`src/rtl/map_mem_if.sv`:
```
// map_mem_if: mapper PRG/CHR strobes and the byte-wide SDRAM controller port seen by map_mem_arbiter
interface map_mem_if #(parameter int ADDR_BITS = 23);
  logic [ADDR_BITS-1:0] prg_addr;
  logic                 prg_oe;
  logic                 prg_we;
  logic                 wram_ce;
  logic [7:0]           cpu_wdata;
  logic [7:0]           prg_rdata;
  logic                 prg_valid;
  logic [ADDR_BITS-1:0] chr_addr;
  logic                 chr_oe;
  logic                 chr_we;
  logic [7:0]           ppu_wdata;
  logic [7:0]           chr_rdata;
  logic                 chr_valid;
  logic                 mem_req;
  logic                 mem_we;
  logic [ADDR_BITS-1:0] mem_addr;
  logic [7:0]           mem_wdata;
  logic                 mem_ack;
  logic [7:0]           mem_rdata;
  logic                 overrun;
  modport slave (
    input  prg_addr, prg_oe, prg_we, wram_ce, cpu_wdata,
    input  chr_addr, chr_oe, chr_we, ppu_wdata, mem_ack, mem_rdata,
    output prg_rdata, prg_valid, chr_rdata, chr_valid,
    output mem_req, mem_we, mem_addr, mem_wdata, overrun
  );
  modport master (
    output prg_addr, prg_oe, prg_we, wram_ce, cpu_wdata,
    output chr_addr, chr_oe, chr_we, ppu_wdata, mem_ack, mem_rdata,
    input  prg_rdata, prg_valid, chr_rdata, chr_valid,
    input  mem_req, mem_we, mem_addr, mem_wdata, overrun
  );
endinterface

```
`src/rtl/map_mem_arbiter.sv`:
```
// map_mem_arbiter: detects new PRG/CHR accesses and serialises them round-robin onto one SDRAM port
module map_mem_arbiter #(
  parameter int                   ADDR_BITS = 23,
  parameter logic [ADDR_BITS-1:0] PRG_BASE  = ADDR_BITS'('h000000),
  parameter logic [ADDR_BITS-1:0] WRAM_BASE = ADDR_BITS'('h7F0000),
  parameter logic [ADDR_BITS-1:0] CHR_BASE  = ADDR_BITS'('h400000)
) (
  input logic     clk,
  input logic     reset,
  map_mem_if.slave bus
);
  typedef enum logic {IDLE, BUSY} state_t;
  state_t               state, state_n;
  logic                 p_prev, c_prev, p_last_we, c_last_we, last_chr;
  logic [ADDR_BITS-1:0] p_last, c_last, p_map, c_map, p_saddr, c_saddr;
  logic                 p_pend, c_pend, p_swe, c_swe;
  logic [7:0]           p_sdata, c_sdata;
  logic                 p_det, c_det, p_drop, c_drop, load, pick_c, take_p, take_c, done;
  assign p_det  = (bus.prg_oe | bus.prg_we) & (~p_prev | (bus.prg_addr != p_last) | (bus.prg_we != p_last_we));
  assign c_det  = (bus.chr_oe | bus.chr_we) & (~c_prev | (bus.chr_addr != c_last) | (bus.chr_we != c_last_we));
  assign p_map  = (bus.wram_ce ? WRAM_BASE : PRG_BASE) + bus.prg_addr;
  assign c_map  = CHR_BASE + bus.chr_addr;
  assign take_p = load & ~pick_c;
  assign take_c = load & pick_c;
  // a slot being granted this cycle is free for the new access
  assign p_drop = p_det & p_pend & p_swe & ~take_p;
  assign c_drop = c_det & c_pend & c_swe & ~take_c;
  assign done   = (state == BUSY) & bus.mem_ack;
  always_comb begin
    pick_c  = c_pend & (~p_pend | ~last_chr);
    load    = (state == IDLE) & (p_pend | c_pend);
    state_n = (state == IDLE) ? (load ? BUSY : IDLE) : (bus.mem_ack ? IDLE : BUSY);
  end
  always_ff @(posedge clk or posedge reset)
    if (reset) state <= IDLE;
    else state <= state_n;
  always_ff @(posedge clk or posedge reset) begin
    if (reset) begin
      {p_prev, c_prev, p_last_we, c_last_we} <= '0;
      {p_last, c_last, p_saddr, c_saddr} <= '0;
      {p_pend, c_pend, p_swe, c_swe, p_sdata, c_sdata} <= '0;
      bus.overrun <= 1'b0;
    end else begin
      p_prev <= bus.prg_oe | bus.prg_we;
      c_prev <= bus.chr_oe | bus.chr_we;
      if (p_det) {p_last, p_last_we} <= {bus.prg_addr, bus.prg_we};
      if (c_det) {c_last, c_last_we} <= {bus.chr_addr, bus.chr_we};
      if (p_det & ~p_drop) {p_pend, p_swe, p_saddr, p_sdata} <= {1'b1, bus.prg_we, p_map, bus.cpu_wdata};
      else if (take_p) p_pend <= 1'b0;
      if (c_det & ~c_drop) {c_pend, c_swe, c_saddr, c_sdata} <= {1'b1, bus.chr_we, c_map, bus.ppu_wdata};
      else if (take_c) c_pend <= 1'b0;
      bus.overrun <= p_drop | c_drop;
    end
  end
  // last_chr doubles as the channel owning the in-flight transaction
  always_ff @(posedge clk or posedge reset) begin
    if (reset) begin
      {bus.mem_req, bus.mem_we, bus.mem_addr, bus.mem_wdata, last_chr} <= '0;
      {bus.prg_rdata, bus.prg_valid, bus.chr_rdata, bus.chr_valid} <= '0;
    end else begin
      bus.prg_valid <= done & ~bus.mem_we & ~last_chr;
      bus.chr_valid <= done & ~bus.mem_we & last_chr;
      if (done & ~bus.mem_we & ~last_chr) bus.prg_rdata <= bus.mem_rdata;
      if (done & ~bus.mem_we & last_chr) bus.chr_rdata <= bus.mem_rdata;
      if (load) begin
        bus.mem_req   <= 1'b1;
        bus.mem_we    <= pick_c ? c_swe : p_swe;
        bus.mem_addr  <= pick_c ? c_saddr : p_saddr;
        bus.mem_wdata <= pick_c ? c_sdata : p_sdata;
        last_chr      <= pick_c;
      end else if (done) bus.mem_req <= 1'b0;
    end
  end
endmodule

```
`src/flat_wrapper.sv`:
```
// flat-port wrapper written by rule: the top's interface ports become plain ports
module map_mem_arbiter_flat 
#(
  parameter int                   ADDR_BITS = 23,
  parameter logic [ADDR_BITS-1:0] PRG_BASE  = ADDR_BITS'('h000000),
  parameter logic [ADDR_BITS-1:0] WRAM_BASE = ADDR_BITS'('h7F0000),
  parameter logic [ADDR_BITS-1:0] CHR_BASE  = ADDR_BITS'('h400000)
)
  (clk, reset, bus_prg_addr, bus_prg_oe, bus_prg_we, bus_wram_ce, bus_cpu_wdata, bus_chr_addr, bus_chr_oe, bus_chr_we, bus_ppu_wdata, bus_mem_ack, bus_mem_rdata, bus_prg_rdata, bus_prg_valid, bus_chr_rdata, bus_chr_valid, bus_mem_req, bus_mem_we, bus_mem_addr, bus_mem_wdata, bus_overrun);
  map_mem_if #(.ADDR_BITS(ADDR_BITS)) bus_i ();
  input logic clk;
  input logic reset;
  input wire logic [$bits(bus_i.prg_addr)-1:0] bus_prg_addr;
  input wire logic [$bits(bus_i.prg_oe)-1:0] bus_prg_oe;
  input wire logic [$bits(bus_i.prg_we)-1:0] bus_prg_we;
  input wire logic [$bits(bus_i.wram_ce)-1:0] bus_wram_ce;
  input wire logic [$bits(bus_i.cpu_wdata)-1:0] bus_cpu_wdata;
  input wire logic [$bits(bus_i.chr_addr)-1:0] bus_chr_addr;
  input wire logic [$bits(bus_i.chr_oe)-1:0] bus_chr_oe;
  input wire logic [$bits(bus_i.chr_we)-1:0] bus_chr_we;
  input wire logic [$bits(bus_i.ppu_wdata)-1:0] bus_ppu_wdata;
  input wire logic [$bits(bus_i.mem_ack)-1:0] bus_mem_ack;
  input wire logic [$bits(bus_i.mem_rdata)-1:0] bus_mem_rdata;
  output wire logic [$bits(bus_i.prg_rdata)-1:0] bus_prg_rdata;
  output wire logic [$bits(bus_i.prg_valid)-1:0] bus_prg_valid;
  output wire logic [$bits(bus_i.chr_rdata)-1:0] bus_chr_rdata;
  output wire logic [$bits(bus_i.chr_valid)-1:0] bus_chr_valid;
  output wire logic [$bits(bus_i.mem_req)-1:0] bus_mem_req;
  output wire logic [$bits(bus_i.mem_we)-1:0] bus_mem_we;
  output wire logic [$bits(bus_i.mem_addr)-1:0] bus_mem_addr;
  output wire logic [$bits(bus_i.mem_wdata)-1:0] bus_mem_wdata;
  output wire logic [$bits(bus_i.overrun)-1:0] bus_overrun;
  assign bus_i.prg_addr = bus_prg_addr;
  assign bus_i.prg_oe = bus_prg_oe;
  assign bus_i.prg_we = bus_prg_we;
  assign bus_i.wram_ce = bus_wram_ce;
  assign bus_i.cpu_wdata = bus_cpu_wdata;
  assign bus_i.chr_addr = bus_chr_addr;
  assign bus_i.chr_oe = bus_chr_oe;
  assign bus_i.chr_we = bus_chr_we;
  assign bus_i.ppu_wdata = bus_ppu_wdata;
  assign bus_i.mem_ack = bus_mem_ack;
  assign bus_i.mem_rdata = bus_mem_rdata;
  assign bus_prg_rdata = bus_i.prg_rdata;
  assign bus_prg_valid = bus_i.prg_valid;
  assign bus_chr_rdata = bus_i.chr_rdata;
  assign bus_chr_valid = bus_i.chr_valid;
  assign bus_mem_req = bus_i.mem_req;
  assign bus_mem_we = bus_i.mem_we;
  assign bus_mem_addr = bus_i.mem_addr;
  assign bus_mem_wdata = bus_i.mem_wdata;
  assign bus_overrun = bus_i.overrun;
  map_mem_arbiter #(.ADDR_BITS(ADDR_BITS), .PRG_BASE(PRG_BASE), .WRAM_BASE(WRAM_BASE), .CHR_BASE(CHR_BASE)) u_core (.clk(clk), .reset(reset), .bus(bus_i));
endmodule
```
`config.mk`:
```
export PLATFORM = ihp-sg13g2
export DESIGN_NAME = map_mem_arbiter_flat
export DESIGN_NICKNAME = d
export VERILOG_FILES = /design/src/rtl/map_mem_if.sv /design/src/rtl/map_mem_arbiter.sv /design/src/flat_wrapper.sv
export SDC_FILE = /design/constraint.sdc
export NUM_CORES = 1
export LEC_CHECK = 0
export BUFFER_PORTS_ARGS = -buffer_cell sg13g2_buf_2
export CAP_MARGIN = 20
export CORE_MARGIN = 18
export CORE_UTILIZATION = 60
export CTS_CLUSTER_DIAMETER = 150
export DETAILED_ROUTE_END_ITERATION = 10
export PLACE_DENSITY = 0.93
export SLEW_MARGIN = 40
export SYNTH_ARGS = -nofsm -noshare
export SYNTH_HDL_FRONTEND = slang
export SYNTH_SLANG_ARGS = --single-unit
```
`constraint.sdc`:
```
create_clock -name clk -period 9.48 [get_ports clk]
set_input_delay 1.896 -clock clk [delete_from_list [all_inputs] [get_ports clk]]
set_output_delay 1.896 -clock clk [all_outputs]
set_load 0.02 [all_outputs]
```
=== Yosys cells after proc, flatten, opt, wreduce, memory -nomap -nowiden ===
Cells that the tools add are included.

* Word-level logic and storage cells: 85
* Register bits after elaboration: 170
* Bits of input ports: 78
* Output and inout port bits: 52

* Bitwise operators: 38
* Multiplexer cells: 13
* Eq/ne operators: 4
* Reductions and logical operators: 3
* Add/subtract/negate cells: 2

{| class="wikitable"
|+ Operator list
! kind !! number
|-
| $mux W23 || 2
|-
| $ne A23 B23 Y1 || 2
|-
| $add A23 B23 Y23 || 1
|-
| $add A23 B23 Y23 const A || 1
|-
| $and A1 B1 Y1 || 18
|-
| $not A1 Y1 || 11
|-
| $mux W1 || 10
|-
| $or A1 B1 Y1 || 9
|-
| $mux W8 || 1
|-
| $reduce_bool A2 Y1 || 3
|-
| $ne A1 B1 Y1 || 2
|}

=== Logic depth before layout (Yosys ltp) ===
* Depth in word-level cells: 10
* Depth in mapped cells: 8
* Depth with buffers taken out: 5

=== Least setup slack after synthesis ===
No wires, ideal clock.

* Kind: in2reg
* Start point: in bus_prg_addr[17]
* End point: reg u_core.p_saddr[17]
* Data required time: 9.362 ns
* Library setup time: 0.118 ns
* Arrival: 2.810 ns
* Slack: 6.552 ns
* Stages: 8
* Cell sequence: buf_8 -> xnor2_1 -> nand4_1 -> nor4_2 -> a221oi_1 -> buf_4 -> buf_16 -> mux2_1

* Word-level cells in the longest chain between the ends: 9

{| class="wikitable"
|+ RTL lines
! what !! RTL line !! source
|-
| from (decl) || flat_wrapper.sv:13 || <nowiki>input wire logic [$bits(bus_i.prg_addr)-1:0] bus_prg_addr;</nowiki>
|-
| $ne A23 B23 Y1 || map_mem_arbiter.sv:19 || <nowiki>assign p_det = (bus.prg_oe | bus.prg_we) & (~p_prev | (bus.prg_addr != p_last) | (bus.prg_we != p_last_we));</nowiki>
|-
| $or A1 B1 Y1 (2 in series) || map_mem_arbiter.sv:19 ||
|-
| $and A1 B1 Y1 || map_mem_arbiter.sv:19 ||
|-
| $and A1 B1 Y1 (3 in series) || map_mem_arbiter.sv:26 || <nowiki>assign p_drop = p_det & p_pend & p_swe & ~take_p;</nowiki>
|-
| $not A1 Y1 || map_mem_arbiter.sv:48 || <nowiki>if (p_det & ~p_drop) {p_pend, p_swe, p_saddr, p_sdata} <= {1'b1, bus.prg_we, p_map, bus.cpu_wdata};</nowiki>
|-
| $and A1 B1 Y1 || map_mem_arbiter.sv:48 ||
|-
| to (signal assigned) || map_mem_arbiter.sv:48 ||
|-
| to (decl) || map_mem_arbiter.sv:15 || <nowiki>logic [ADDR_BITS-1:0] p_last, c_last, p_map, c_map, p_saddr, c_saddr;</nowiki>
|}

Parallel ways exist; a longest one is shown, timed or not.
A chain may end at the register's enable or synchronous reset.

=== Worst setup path in the final report ===
* Start point: in bus_prg_addr[15]
* End point: reg u_core.p_sdata[7]

* Word-level cells in the longest chain between the ends: 9

{| class="wikitable"
|+ RTL lines
! what !! RTL line !! source
|-
| $ne A23 B23 Y1 (*) || map_mem_arbiter.sv:19 ||
|-
| $or A1 B1 Y1 (*) (2 in series) || map_mem_arbiter.sv:19 ||
|-
| $and A1 B1 Y1 (*) || map_mem_arbiter.sv:19 ||
|-
| $and A1 B1 Y1 (3 in series) || map_mem_arbiter.sv:26 ||
|-
| $not A1 Y1 || map_mem_arbiter.sv:48 ||
|-
| $and A1 B1 Y1 (*) || map_mem_arbiter.sv:48 ||
|-
| to (signal assigned) || map_mem_arbiter.sv:48 ||
|-
| to (decl) || map_mem_arbiter.sv:17 || <nowiki>logic [7:0] p_sdata, c_sdata;</nowiki>
|}

Mark *: on every way between the ends. The rest lies on a longest branch, timed or not.

==> results.md <==
Routing:
- The count of nets left with antenna violations once routing finished came out at 0.
- The detailed-route vias per instance is between 6 and 7.
- Detailed routing inserted a total of just under 5000 vias.
- For this block, the routed nets add up to 27.2 mm of wire.
- The detailed-routing iteration count for the pre-antenna-repair pass is 4.
- After detailed routing, the number of remaining DRC violations is 0.
- For this block, the initial DRC count from the detailed router was approximately 300.
- The average wire per standard cell is 36.8 um.

Clock tree:
- The clock tree synthesis step divided the H-tree into 5 levels.
- Buffers inserted to repair hold after CTS numbered 0.
- The post-CTS setup buffer count is 0.
- The TritonCTS buffer count is slightly below 50.
- For the worst-skew pair, the clock arrives at the later sink with an insertion delay of 0.37 ns.
- The tree is rooted in a sg13g2_buf_8.
- Gates resized during post-CTS repair numbered 0.
- The number of clock sinks is 170.
- After clock tree synthesis, the clock-pin slew on the worst setup and hold paths is approximately 0.03 ns.
- In this run the deepest clock path goes through 3 buffers.
- TritonCTS built the clock tree.

Outcome:
- The flow ran to the end, but the final reports show violations.
- The checks that failed: max-fanout violations.

Synth:
- The biggest area contributor in the post-synthesis netlist is sg13g2_dfrbpq_1.
- The most common flop cell mapped by yosys is sg13g2_dfrbpq_1.
- In this run the biggest area consumer among cell types represents 60.7% of the synthesized area.
- Counting every instance in the synthesized netlist gives around 530.
- The post-synthesis net count is around 600.
- The register bit count reported by yosys is 170.
- The cell area after technology mapping is ~14000 um2.
- A synthesized cell averages ~26 um2.
- Sorting the synthesized cells by area gives the leading types as sg13g2_dfrbpq_1 (61%), sg13g2_mux2_1 (23%), sg13g2_xnor2_1 (5.2%).
- The fraction of the yosys area taken by sequential cells is between 60% and 70%.
- The count of warnings emitted by yosys is 1.
- Synthesis instantiated 30 different standard cells from the library.

Floorplanning:
- Measured along the x axis, the die boundary spans 187 um.
- The I/O pin count is 130.
- For this configuration, the core starts out at a cell density of between 60% and 70%.
- The number of well taps is 0.
- The die is roughly 190 um tall.
- The floorplan has 39 rows.
- The floorplan step defined a die boundary enclosing about 35000 um2.
- The core area is ~22000 um2.

STA:
- The total negative slack is 0 ns.
- Setup repair after global routing left no endpoint under its margin.
- The final number of setup-violating endpoints is 0.
- The count of endpoints failing hold in the final timing report came to 0.
- The worst max-slew margin expressed relative to the limit is around four fifths.
- The clock arrives with 0.00855 ns of skew.
- For the pin with the worst max-slew slack, the measured transition is 0.478 ns.
- The worst hold slack across all endpoints is around 0.31 ns.
- Dividing the final minimum period by the clock period gives between 30% and 40%.
- The shortest clock period the worst path allows after layout is 3.28 ns.
- The final number of max-transition violations came to 0.
- The max-fanout violation count is 1.
- The highest attainable clock frequency is between 0.3 and 0.4 GHz.

Cells and area:
- The non-filler instance count after layout is 740.
- The cell area after layout is 16400 um2.
- Counting the fill cells in the layout gives approximately 820.
- The number of diodes is 0.
- The number of nets in the layout is 810.
- In the final layout, the share of cells above drive strength 1 is between 20% and 30%.
- The layout-stage area growth over the synthesis result is 19.3%.

Place:
- Once placement completed, the tool counted placed cells totaling 681.
- The number of input and output port buffers inserted is about 130.
- The post-detailed-placement cell area is 14800 um2.
- The detailed placer's ending HPWL is slightly below 20 mm.
- The routability congestion estimate from global placement is approximately 0.56.

Setup path:
- The worst register-to-register path has a depth of 7.
- The kind of start point of the critical path is an input port.
- The setup path with the least slack is of type in2reg.
- The required time of the worst setup path is 9.73 ns.
- STA classifies the critical path endpoint as a flop.
- The worst path arrival time is 3.53 ns.
- The maximum fanout encountered on the critical timing path is 8.

Global routing:
- The initial antenna violation count came to 0.
- The number of global-route vias before repair was 5326.
- Entering global routing, the biggest net connects 17 pins.
- The residual overflow from global routing is 0.
- Global routing used roughly 10% of the available tracks.
- The global-route wire length before repair is just over 40 mm.

Power:
- Summed over all cells, the static leakage comes to around 520 nW.
- The power density over the cells is around 160 nW/um2.
- The highest ir drop seen on vdd is between 1 and 1.5 mV.

Hold path:
- The worst hold path belongs to the class reg2reg.
- The cell count of the worst hold path is 2.

Run:
- The number of maximum-capacitance violations is 0.
-- routing by layer --
layer   global-route usage [%]  routed length, um  vias up
Metal5                       0                  0        -
Metal4                   0.139                612        0
Metal3                    15.7              11700      101
Metal2                    27.0              14900     2364
Metal1                       -                  -     2423
-- final cells by class --
class | count | area, um2 | area share (%)
sequential | 170 | 8330 | 50.8
timing repair buffer | 181 | 1550 | 9.45
clock buffer | 49 | 1500 | 9.18
inverter | 14 | 76.2 | 0.465
multi-input combinational | 316 | 4870 | 29.7
clock inverter | 10 | 54.4 | 0.332
-- logic make-up (layout without fill, tap and decap cells) --
kind of cell,after synthesis,after routing,synth area share [%]
xor+xnor,54,54,5.71
compound gates,28,28,2.18
mux,178,178,23.5
flops,170,170,60.7
simple gates,56,56,4.04
buf+inv,41,254,3.87
-- worst paths after layout --
check,start,end,slack (ns)
worst max register to register,u_core.p_pend,u_core.p_sdata[7],7.47
worst min-delay path,u_core.last_chr,u_core.last_chr,0.31
max in group asynchronous,reset,u_core.p_saddr[20],6.62
worst min register to register,u_core.last_chr,u_core.last_chr,0.31
min in group asynchronous,reset,u_core.bus.mem_addr[3],1.83
worst max-delay path,bus_prg_addr[15],u_core.p_sdata[7],6.20
-- worst max-delay path, cell delays in order --
cell             delay [ns]
sg13g2_buf_2           0.07
sg13g2_xnor2_1         0.10
sg13g2_nand4_1         0.29
sg13g2_nor3_1          0.25
sg13g2_a221oi_1        0.24
sg13g2_buf_1           0.22
sg13g2_buf_1           0.26
sg13g2_mux2_2          0.20
-- synthesized netlist by cell type, types with 2 or more instances --
master	count
sg13g2_and2_1	4
sg13g2_a221oi_1	3
sg13g2_xnor2_1	49
sg13g2_mux2_1	177
sg13g2_nor3_1	5
sg13g2_nand2b_1	4
sg13g2_inv_1	14
sg13g2_and4_1	2
sg13g2_buf_2	2
sg13g2_nand3_1	2
sg13g2_o21ai_1	8
sg13g2_a21oi_1	5
sg13g2_and3_1	3
sg13g2_a21o_1	4
sg13g2_a22oi_1	8
sg13g2_buf_4	6
sg13g2_nand4_1	11
sg13g2_nor2_1	10
sg13g2_nand2_1	8
sg13g2_buf_16	3
sg13g2_nor4_2	2
sg13g2_buf_1	10
sg13g2_buf_8	6
sg13g2_dfrbpq_1	170
sg13g2_xor2_1	5
sg13g2_nor4_1	2
-- through the flow --
step	power [W]	utilization [%]	setup slack (ns)
final	0.00259	73.7	6.20
after global routing	0.00267	73.7	6.07
after CTS	0.00259	73.7	6.21
after detailed placement	0.00184	66.7	5.91
after global placement	0.00182	66.7	5.97
after floorplan	0.00168	-	4.49
-- layout by cell type, fill, tap and decap left out, types with 10 or more instances in the layout --
cell type        count
sg13g2_mux2_1      177
sg13g2_buf_8        33
sg13g2_nand4_1      11
sg13g2_buf_16       16
sg13g2_inv_1        24
sg13g2_buf_1        52
sg13g2_xnor2_1      49
sg13g2_dfrbpq_1    170
sg13g2_nor2_1       10
sg13g2_buf_2       129
-- flip-flops by register name, indices dropped and copies added (netlist names), 8 cells and up --
register / flops
u_core.c_last: 23
u_core.bus.chr_rdata: 8
u_core.p_last: 23
u_core.bus.mem_wdata: 8
u_core.p_sdata: 8
u_core.p_saddr: 23
u_core.bus.prg_rdata: 8
u_core.bus.mem_addr: 23
u_core.c_sdata: 8
u_core.c_saddr: 23
-- where the power goes --
group / total, W / switching (W) / internal, W
registers: 0.00139 / 0.000101 / 0.00128
clock network: 0.000739 / 0.000235 / 0.000503
logic: 0.000462 / 0.000213 / 0.000249
total: 0.00259 / 0.000549 / 0.00204
(Power assumes the default switching activity.)
